[config.mk]
export PLATFORM = asap7
export DESIGN_NAME = sbus_uart_rx
export DESIGN_NICKNAME = d
export VERILOG_FILES = /design/src/rtl/sbus_uart_rx.sv
export SDC_FILE = /design/constraint.sdc
export NUM_CORES = 1
export LEC_CHECK = 0
export BUFFER_PORTS_ARGS = -buffer_cell BUFx2_ASAP7_75t_R
export CAP_MARGIN = 40
export CELL_PAD_IN_SITES_DETAIL_PLACEMENT = 1
export CELL_PAD_IN_SITES_GLOBAL_PLACEMENT = 2
export CORE_ASPECT_RATIO = 0.9
export CORE_UTILIZATION = 40
export CORNER = BC
export CTS_BUF_LIST = BUFx4_ASAP7_75t_R BUFx8_ASAP7_75t_R BUFx16f_ASAP7_75t_R
export DETAILED_ROUTE_END_ITERATION = 8
export PLACE_DENSITY_LB_ADDON = 0.1
export SLEW_MARGIN = 20
export SYNTH_ARGS = -nofsm -noshare
export SYNTH_HDL_FRONTEND = slang
export SYNTH_SLANG_ARGS = --single-unit
[constraint.sdc]
# times in ps, capacitances in fF
create_clock -name clk -period 550 [get_ports clk]
set_input_delay 55 -clock clk [delete_from_list [all_inputs] [get_ports clk]]
set_output_delay 55 -clock clk [all_outputs]
set_load 5 [all_outputs]
[src/rtl/sbus_uart_rx.sv]
// 8E2 serial receiver for the SBUS line: synchronise, optionally invert, sample mid-bit.
// Latency: strobe one cycle after the STOP2 sample; no backpressure, one strobe per character.
module sbus_uart_rx #(
  parameter int CLK_HZ   = 50_000_000,
  parameter int BIT_RATE = 100_000,
  parameter bit INVERT   = 1'b1
) (
  input  logic       clk,
  input  logic       resetn,
  input  logic       uart_rxd,
  output logic       uart_rx_valid,
  output logic [7:0] uart_rx_data,
  output logic       uart_rx_fe,
  output logic       uart_rx_pe
);

  localparam int CPB  = CLK_HZ / BIT_RATE;
  localparam int HALF = CPB / 2;
  localparam int CW   = $clog2(CPB);
  localparam logic [CW-1:0] HALF_M1  = CW'(HALF - 1);
  localparam logic [CW-1:0] CPB_M1   = CW'(CPB - 1);
  localparam logic          PIN_IDLE = INVERT ? 1'b0 : 1'b1;

  typedef enum logic [2:0] {
    S_IDLE,
    S_START,
    S_DATA,
    S_PARITY,
    S_STOP1,
    S_STOP2
  } state_e;

  state_e        state_q, state_d;
  logic [CW-1:0] cnt_q, cnt_d;
  logic [2:0]    idx_q, idx_d;
  logic [7:0]    shift_q, shift_d;
  logic          pe_q, pe_d;
  logic          fe_q, fe_d;
  logic          sync1_q, sync2_q, rxd_q;
  logic          valid_q, valid_d;
  logic [7:0]    data_q, data_d;
  logic          ofe_q, ofe_d;
  logic          ope_q, ope_d;
  logic          rx;
  logic          at_half, at_full;

  assign rx      = INVERT ? ~sync2_q : sync2_q;
  assign at_half = (cnt_q == HALF_M1);
  assign at_full = (cnt_q == CPB_M1);

  always_ff @(posedge clk or negedge resetn) begin
    if (!resetn) begin
      sync1_q <= PIN_IDLE;
      sync2_q <= PIN_IDLE;
      rxd_q   <= 1'b1;
      state_q <= S_IDLE;
      cnt_q   <= '0;
      idx_q   <= 3'd0;
      shift_q <= 8'h00;
      pe_q    <= 1'b0;
      fe_q    <= 1'b0;
      valid_q <= 1'b0;
      data_q  <= 8'h00;
      ofe_q   <= 1'b0;
      ope_q   <= 1'b0;
    end else begin
      sync1_q <= uart_rxd;
      sync2_q <= sync1_q;
      rxd_q   <= rx;
      state_q <= state_d;
      cnt_q   <= cnt_d;
      idx_q   <= idx_d;
      shift_q <= shift_d;
      pe_q    <= pe_d;
      fe_q    <= fe_d;
      valid_q <= valid_d;
      data_q  <= data_d;
      ofe_q   <= ofe_d;
      ope_q   <= ope_d;
    end
  end

  always_comb begin
    state_d = state_q;
    cnt_d   = cnt_q + 1'b1;
    idx_d   = idx_q;
    shift_d = shift_q;
    pe_d    = pe_q;
    fe_d    = fe_q;
    valid_d = 1'b0;
    data_d  = data_q;
    ofe_d   = ofe_q;
    ope_d   = ope_q;
    case (state_q)
      S_IDLE: begin
        cnt_d = '0;
        // Only a 1->0 transition starts a character, so a held-low line is ignored.
        if (rxd_q && !rx) state_d = S_START;
      end
      S_START: begin
        if (at_half) begin
          cnt_d   = '0;
          idx_d   = 3'd0;
          state_d = rx ? S_IDLE : S_DATA;
        end
      end
      S_DATA: begin
        if (at_full) begin
          cnt_d   = '0;
          shift_d = {rx, shift_q[7:1]};
          idx_d   = idx_q + 3'd1;
          if (idx_q == 3'd7) state_d = S_PARITY;
        end
      end
      S_PARITY: begin
        if (at_full) begin
          cnt_d   = '0;
          pe_d    = (^shift_q) ^ rx;
          state_d = S_STOP1;
        end
      end
      S_STOP1: begin
        if (at_full) begin
          cnt_d   = '0;
          fe_d    = ~rx;
          state_d = S_STOP2;
        end
      end
      S_STOP2: begin
        if (at_full) begin
          // Return to idle at the sample so a zero-gap next start edge is caught.
          cnt_d   = '0;
          valid_d = 1'b1;
          data_d  = shift_q;
          ofe_d   = fe_q | ~rx;
          ope_d   = pe_q;
          state_d = S_IDLE;
        end
      end
      default: begin
        cnt_d   = '0;
        state_d = S_IDLE;
      end
    endcase
  end

  assign uart_rx_valid = valid_q;
  assign uart_rx_data  = data_q;
  assign uart_rx_fe    = ofe_q;
  assign uart_rx_pe    = ope_q;

endmodule

==> results of run 1 <==
[power groups by stage]
stage / combinational, uW / sequential, uW / clock (uW)
2_1_floorplan: 71.7 / 84.8 / 0
3_3_place_gp: 69.8 / 91.5 / 0
3_5_place_dp: 70.7 / 91.8 / 0
4_1_cts: 70.6 / 90.0 / 62.3
5_1_grt: 73.9 / 90.9 / 65.2
6_report: 70.5 / 90.0 / 60.6
[per-stage QoR]
step | cell area (um^2) | util (%) | hold WS (ps) | power [uW] | instances
after floorplan | 30.2 | - | 29.2 | 157 | 220
after global placement | 32.0 | 46.2 | 31.7 | 161 | 284
after detailed placement | 32.0 | 46.2 | 32.6 | 162 | 284
after CTS | 32.7 | 47.2 | 10.1 | 223 | 291
final | 32.7 | 47.2 | 10.9 | 221 | 291
after global routing | 32.7 | 47.2 | 8.22 | 230 | 291
[cells in the mapped netlist]
cell | number | area (um^2)
AND4x1 | 3 | 0.306
NOR3x1 | 2 | 0.321
AND5x1 | 1 | 0.117
OR3x1 | 4 | 0.350
DFFASRHQNx1 | 39 | 14.8
AO21x1 | 4 | 0.350
AOI22x1 | 1 | 0.146
NOR2x1 | 2 | 0.175
OR3x2 | 1 | 0.102
OR5x1 | 6 | 0.700
AND3x1 | 12 | 1.05
AND2x2 | 18 | 1.57
XOR2x2 | 5 | 0.802
OR2x2 | 6 | 0.525
OR4x1 | 3 | 0.306
INVx1 | 22 | 0.962
NAND2x1 | 13 | 1.14
OAI21x1 | 3 | 0.350
OA211x2 | 1 | 0.117
BUFx3 | 1 | 0.0875
XNOR2x1 | 1 | 0.175
BUFx2 | 2 | 0.146
OA21x2 | 6 | 0.612
TIEHIx1 | 1 | 0.0437
AOI21x1 | 14 | 1.63
OR4x2 | 1 | 0.117
XNOR2x2 | 6 | 0.962
BUFx6f | 4 | 0.583
[logic make-up after synthesis]
family,Yosys count
XOR/XNOR,12
other,1
buffers and inverters,29
flip-flops,39
AO/OA/AOI/OAI,29
AND/OR/NAND/NOR,72
[area by class of cell]
class,count,area (um^2),area share [%]
Tap cell,58,1.69,5.17
Clock inverter,1,0.0729,0.223
Timing Repair Buffer,13,0.948,2.90
Clock buffer,6,0.612,1.87
Sequential cell,39,14.8,45.2
Multi-Input combinational cell,113,11.9,36.5
Inverter,22,0.962,2.94
Tie cell,39,1.71,5.22
[per-layer routing]
layer | wire [um] | track usage (%)
M7 | 0 | 0
M6 | 0 | 0
M5 | 12 | 1.84
M4 | 22 | 1.99
M3 | 250 | 12.0
M2 | 210 | 13.1
[registers in the layout, summed over array words and instances (netlist names)]
register / cells
state_q: 3
uart_rx_pe: 1
sync2_q: 1
uart_rx_data: 8
cnt_q: 9
pe_q: 1
shift_q: 8
fe_q: 1
sync1_q: 1
rxd_q: 1
uart_rx_valid: 1
uart_rx_fe: 1
idx_q: 3
[critical path, stage by stage, from the launching register on]
cell and delay [ps]:
DFFASRHQNx1 52, INVx1 8, OR5x1 57, OR5x1 65, AND2x2 27, AOI21x1 9
[final timing paths]
path | startpoint | to | slack, ps | depth (start not counted)
worst min-delay path | uart_rxd | sync1_q | 11 | 1
worst min register to register | sync1_q | sync2_q | 31 | 1
worst max register to register | cnt_q[2] | uart_rx_data[7] | 313 | 5
worst max-delay path | cnt_q[2] | uart_rx_data[7] | 313 | 5
max in group asynchronous | resetn | rxd_q | 464 | 1
min in group asynchronous | resetn | cnt_q[4] | 32 | 1
==> results.json, run 1 <==
{
  "internal-power_uw": 134,
  "place.gp.congestion": 0.546,
  "dr.pass1.iters": 3,
  "die_area_um2": 109,
  "via_per_inst": 5.81,
  "h-tree-depth": 2,
  "worstSetupEndpointType": "flop",
  "syn_area_um2": 28.5,
  "grt_pass1_vias": 1704,
  "power_frac_clock_pct": 27.4,
  "final_cell_mix": "DFFASRHQNx1 (39), TIEHIx1 (39), INVx1 (22)",
  "setup_viol": 0,
  "max-vdd-ir-drop_mv": 1.19,
  "period_minus_slack_ps": 237,
  "grt_overflow": 0,
  "cts_root_buf": "BUFx4",
  "cts_resized": 0,
  "area_growth_pct": 14.6,
  "fmax_mhz": 4230,
  "clk_path_buf_depth": 2,
  "hold_viol": 0,
  "yosys.area_share.adder_pct": 0,
  "design.core.area_um2": 69.3,
  "cap_violations": 0,
  "startpoint_type": "flop",
  "combPwrFrac_pct": 31.9,
  "postCtsHoldBufs": 0,
  "synthSimpleGateAreaFrac_pct": 23.8,
  "clock_sinks": 39,
  "die_x_um": 10.9,
  "rows": 29,
  "fin_crit_sh_pct": 43.0,
  "synth_area_per_cell_um2": 0.157,
  "fin_nets": 236,
  "synth-xor-area-share_pct": 6.80,
  "vias": 1692,
  "ys_seq_area_share_pct": 51.8,
  "drt_iter0_markers": 46,
  "status": "completed",
  "ys.warnings.count": 1,
  "cp.arrival_ps": 264,
  "wire_per_inst_um": 1.70,
  "nFillCells": 441,
  "sw_frac_of_total_pct": 39.2,
  "power.share.sequential_pct": 40.7,
  "grt_pass1_wl_um": 824,
  "leakagePower_uw": 0.0146,
  "routed_wl_um": 495,
  "hp-class": "in -> reg",
  "clk_latency_ps": 41,
  "crit_type": "reg -> reg",
  "clkTransAtPathRegs_ps": 17,
  "finalSetupTns_ps": 0,
  "dpl.hpwl_um": 364,
  "grtUsageTotal_pct": 5.96,
  "p_per_area_nw_per_um2": 6760,
  "final.setup_skew_ps": 2.46,
  "max_slew_margin_pct": 58.2,
  "yosys_register_bits": 39,
  "slew_violations": 0,
  "pin_count": 14,
  "drc": 0,
  "cp.required_ps": 578,
  "tritoncts": "built",
  "port_buffers": 13,
  "pre_cts_slack_ps": 316,
  "drive_above_1_share_pct": 27.5,
  "synth_compound_area_share_pct": 11.2,
  "path_max_fanout": 11,
  "synth_comb_area_leader": "simple AND/OR/NAND/NOR gates",
  "timing.final.ws_setup_ps": 313,
  "grt_max_degree": 40,
  "rsz0062_at_grt": "false",
  "yosysUniqueCellTypes": 28,
  "die_y_um": 10.0,
  "ant_nets": 0,
  "postCtsSetupBuffers": 0,
  "numCtsBuffers": 5,
  "start_util_pct": 41.1,
  "antennaDiodeCount": 0,
  "p_sw_uw": 86.7,
  "syn_inst": 182,
  "tightest_slew_ps": 134
}
(Power assumes the default switching activity.)
==> run 2: changes to the inputs <==
ABC_AREA = 1   (was default)
CORE_UTILIZATION = 38   (was 40)
clock period = 190 ps   (was 550 ps; I/O delays follow)
==> run 2 against run 1 <==
Setup slack got worse by 310 ps. Maximum frequency rose by 29%. Register-to-register slack got worse by 310 ps. Power rose to 3.7 times the previous value. First-iteration DRC count rose by 46%. Routed wire length fell by 2.8%. Sequential power rose to 2.9 times the previous value. Highest routed layer unchanged. Synthesized area rose by 6.2%. Die area rose by 9.5%. Clock skew rose by 0.54 ps.
==> results.json, run 2 <==
{
  "max_stage_delay_ps": 58,
  "grt_max_degree": 38,
  "clk_latency_ps": 43,
  "fmax_mhz": 5460,
  "final_core_util_pct": 46.7,
  "synth_area_per_cell_um2": 0.152,
  "dr.pass1.iters": 2,
  "p_per_area_nw_per_um2": 22700,
  "max-vdd-ir-drop_mv": 6.28,
  "crit_type": "reg -> reg",
  "via_per_inst": 5.45,
  "synthTopCellsByArea": "DFFASRHQNx1 (49%), NOR2x1 (8.1%), XOR2x2 (5.3%)",
  "placed_cell_area_um2": 35.3,
  "yosysUniqueCellTypes": 29,
  "rsz0062_at_grt": "false",
  "drive_above_1_share_pct": 33.9,
  "hp-class": "in -> async",
  "slew_violations": 0,
  "largest_register_ffs": 9,
  "start_util_pct": 38.7,
  "die_area_um2": 119,
  "fin_crit_sh_pct": 96.4,
  "hold_viol": 0,
  "ant_nets": 0,
  "ys_top_cells_by_count": "DFFASRHQNx1 (39), NOR2x1 (28), INVx1 (27)",
  "cts_root_buf": "BUFx4",
  "synth_area_leader_cell": "DFFASRHQNx1",
  "worstSetupEndpointType": "flop",
  "numCtsBuffers": 5,
  "wire_per_inst_um": 1.44,
  "die_y_um": 10.5,
  "yosys_register_bits": 39,
  "worst_path_max_delay_cell": "DFFASRHQNx1",
  "cp.required_ps": 220,
  "routed_wl_um": 481,
  "path_max_fanout": 10,
  "drt_iter0_markers": 67,
  "leakagePower_uw": 0.0182,
  "final_cell_mix": "DFFASRHQNx1 (39), TIEHIx1 (39), NOR2x1 (28)",
  "area_growth_pct": 20.5,
  "ys.warnings.count": 1,
  "design.core.area_um2": 78.2,
  "clock_sinks": 39,
  "clk_path_buf_depth": 2,
  "place.gp.congestion": 0.513,
  "top_register": "cnt_q",
  "path_cells": "INVx2 -> AND3x2 -> OAI21x1 -> NAND2x2 -> NOR3x1 -> NOR2x1",
  "port_buffers": 13,
  "startpoint_type": "flop",
  "post-synth-top-count-cell": "DFFASRHQNx1",
  "pin_count": 14,
  "final.setup_skew_ps": 3.00,
  "status": "completed",
  "critical-path-top-delay-family": "simple AND/OR/NAND/NOR gates",
  "period_minus_slack_ps": 183,
  "syn_inst": 199,
  "path_buf_inv": 1,
  "whs_ps": 7.68,
  "rows": 31,
  "h-tree-depth": 2,
  "grtUsageTotal_pct": 5.20,
  "tightest_slew_ps": 126,
  "antennaDiodeCount": 0,
  "die_x_um": 11.4,
  "grt_pass1_wl_um": 803,
  "grt_pass1_vias": 1631,
  "setup_viol": 0,
  "syn_area_um2": 30.3,
  "dpl.hpwl_um": 360,
  "synth-main-ff-cell": "DFFASRHQNx1",
  "cap_violations": 0,
  "grt_overflow": 0,
  "finalSetupTns_ps": 0,
  "fin_nets": 273,
  "cp.arrival_ps": 213,
  "ys_seq_area_share_pct": 48.8,
  "drc": 0,
  "max_slew_margin_pct": 60.5,
  "tritoncts": "built",
  "async_reset_ff_share_pct": 100,
  "synth_top_area_share_pct": 48.8,
  "fin_area_um2": 36.5,
  "vias": 1816,
  "clkTransAtPathRegs_ps": 17
}
## run 2: logic make-up (layout without fill, tap and decap cells)
family	Yosys count	count (layout)	share of synthesized area (%)
AO/OA/AOI/OAI	44	44	15.0
XOR/XNOR	13	13	6.88
buffers and inverters	35	69	6.35
flip-flops	39	39	48.8
other	1	39	0.144
AND/OR/NAND/NOR	67	67	22.9
## run 2: repair_timing
action / CTS / global route
setup endpoints to repair: 0 / 1
hold endpoints to repair: 4 / 0
gates resized for setup: 0 / 0
hold buffers: 4 / 0
setup buffers: 0 / 1
## run 2: final timing paths
kind                             from  cells past startpoint  slack [ps]          to
setup reg to reg           state_q[0]                      6           7  state_q[2]
setup / recovery           state_q[0]                      6           7  state_q[2]
hold reg to reg               sync1_q                      1          31     sync2_q
max in group asynchronous      resetn                      3         123        fe_q
min in group clk             uart_rxd                      4           9     sync1_q
hold / removal                 resetn                      2           8    cnt_q[2]
## run 2: per-stage QoR
stage               total power [uW]  instances  worst slack [ps]
floorplan                        580        237              10.2
global placement                 637        320              8.83
detailed placement               635        320              8.05
CTS                              833        332              6.30
global route                     861        333             0.661
finish                           828        333              6.80
## run 2: worst register-to-register path, stage by stage (launching register included)
cell         delay (ps)
DFFASRHQNx1          58
INVx2                15
AND3x2               30
OAI21x1              18
NAND2x2              23
NOR3x1               18
NOR2x1               10
## run 2: area by class of cell
cell class | count | area [um^2]
clock inverter | 2 | 0.131
tap | 62 | 1.81
tie | 39 | 1.71
multi-input combinational | 124 | 13.5
clock buffer | 6 | 0.685
timing repair buffer | 30 | 2.43
sequential | 39 | 14.8
inverter | 31 | 1.43
fill | 517 | 41.7
## run 2: routing by layer
layer	global-route usage [%]	vias to the layer above	wire [um]
M7	0	-	0
M6	0	0	0
M5	1.39	0	9
M4	1.80	10	26
M3	8.65	47	207
M2	13.8	1037	239
M1	-	722	-
## run 2: report_power, final
group	switching (uW)	total [uW]	internal, uW
registers	30.5	261	231
logic	211	371	160
clock network	104	195	91.2
==> run 3: changes to the inputs <==
CORE_UTILIZATION = 30   (was 38)
==> run 3 against run 2 <==
Clock power is 3% lower. Routed wire length is 7.1% higher. Die area is 22% higher. Setup slack better by 2.4 ps. Sequential power is 2% lower. Non-clock buffer count is 4 higher.
==> results.json, run 3 (same netlist as run 2, synthesis figures left out) <==
{
  "max-vdd-ir-drop_mv": 6.00,
  "via_per_inst": 5.16,
  "dpl.hpwl_um": 382,
  "ant_nets": 0,
  "p_per_area_nw_per_um2": 22600,
  "numCtsBuffers": 5,
  "critical_path.startpoint": "cnt_q[5]",
  "startpoint_type": "flop",
  "final.setup_skew_ps": 2.48,
  "pin_count": 14,
  "max_slew_margin_pct": 85.7,
  "antennaDiodeCount": 0,
  "h-tree-depth": 2,
  "drt_iter0_markers": 13,
  "cp.arrival_ps": 210,
  "grt_max_degree": 21,
  "fmax_mhz": 5530,
  "drc": 0,
  "setup_viol": 0,
  "cp.required_ps": 219,
  "grt_overflow": 0,
  "power.share.sequential_pct": 30.6,
  "rows": 35,
  "finalSetupTns_ps": 0,
  "period_minus_slack_ps": 181,
  "fin_nets": 277,
  "leakagePower_uw": 0.0183,
  "final_cell_mix": "DFFASRHQNx1 (39), TIEHIx1 (39), NOR2x1 (28)",
  "crit_type": "reg -> reg",
  "routed_wl_um": 515,
  "top_register": "cnt_q",
  "status": "completed",
  "crit_end": "idx_q[0]",
  "clkTransAtPathRegs_ps": 19,
  "whs_ps": 1.92,
  "tightest_slew_ps": 45.7,
  "clock_sinks": 39,
  "power_frac_clock_pct": 22.6,
  "slew_violations": 0,
  "drive_above_1_share_pct": 34.9,
  "grt_pass1_vias": 1674,
  "die_x_um": 12.6,
  "dr.pass1.iters": 4,
  "wire_per_inst_um": 1.49,
  "p_total_uw": 837,
  "start_util_pct": 30.4,
  "rr_endpoint": "idx_q[0]",
  "tritoncts": "built",
  "rsz0062_at_grt": "false",
  "grtUsageTotal_pct": 4.75,
  "hp-class": "in -> async",
  "clk_path_buf_depth": 2,
  "combPwrFrac_pct": 46.8,
  "design.core.area_um2": 99.5,
  "die_area_um2": 145,
  "hold_viol": 0,
  "sw_frac_of_total_pct": 42.5,
  "place.gp.congestion": 0.501,
  "largest_register_ffs": 9,
  "timing.rr.start": "cnt_q[5]",
  "area_growth_pct": 22.2,
  "die_y_um": 11.5,
  "p_sw_uw": 356,
  "vias": 1781,
  "internal-power_uw": 481,
  "grt_pass1_wl_um": 873,
  "fin_crit_sh_pct": 95.2,
  "cts_root_buf": "BUFx4",
  "ff2ff_setup_slack_ps": 9,
  "reg2reg_depth": 7,
  "clk_latency_ps": 43,
  "port_buffers": 13,
  "cts_resized": 0,
  "path_max_fanout": 11,
  "worstSetupEndpointType": "flop",
  "cap_violations": 0
}
-- run 3: cell types whose count changed in the layout (fill, tap and decap cells not counted) --
cell | previous run | this run
BUFx8 | 1 | 0
BUFx3 | 12 | 14
INVx4 | 0 | 1
BUFx2 | 17 | 19
BUFx4 | 5 | 6
INVx3 | 2 | 1
-- run 3: per-layer routing --
layer  up-vias  wire [um]  GRT usage (%)  share of wire [%]
M2         994        266           13.3                 52
M7           -          0              0                  0
M1         731          -              -                  -
M4          11         27           1.86                5.2
M3          45        210           7.35                 41
M6           0          0              0                  0
M5           0          9           1.13                1.7
-- run 3: power by group through the flow --
| stage | Sequential, uW | Clock, uW | Combinational (uW) |
|---|---|---|---|
| after floorplan | 269 | 0 | 311 |
| after global placement | 267 | 0 | 380 |
| after detailed placement | 266 | 0 | 380 |
| after CTS | 261 | 197 | 385 |
| after global routing | 259 | 206 | 416 |
| final | 257 | 189 | 392 |
-- run 3: final cells by class --
cell class / count / area (um^2)
inverter: 31 / 1.43
tie: 39 / 1.71
multi-input combinational: 124 / 13.5
fill: 613 / 62.5
clock inverter: 2 / 0.146
clock buffer: 6 / 0.612
sequential: 39 / 14.8
tap: 70 / 2.04
timing repair buffer: 34 / 2.76
-- run 3: timing repair --
item | CTS | global route
hold buffers | 6 | 0
endpoints found under the setup margin | 0 | 2
endpoints found under the hold margin | 23 | 0
setup buffers | 0 | 1
-- run 3: through the flow --
stage	std cells	area, um^2	setup WS [ps]	utilization [%]
floorplan	237	32.0	10.2	-
global placement	330	35.7	8.38	35.9
detailed placement	330	35.7	8.20	35.9
CTS	344	36.9	6.48	37.1
global route	345	37.0	2.78	37.2
finish	345	37.0	9.19	37.2
-- run 3: critical path, cell delays in order (launching register included) --
cell         delay [ps]
DFFASRHQNx1          53
NOR2x2               15
NAND3x2              14
NOR2x2               19
AND2x4               24
INVx3                12
NAND2x1               9
OA21x2               17
-- run 3: worst min path at each step --
stage               startpoint         end  slack [ps]  depth (start not counted)
global route            resetn  shift_q[5]         0.9                          3
floorplan               resetn       rxd_q          -7                          0
global placement      uart_rxd     sync1_q          20                          1
CTS                     resetn  shift_q[2]           1                          3
finish                  resetn  shift_q[5]           2                          3
detailed placement    uart_rxd     sync1_q          20                          1
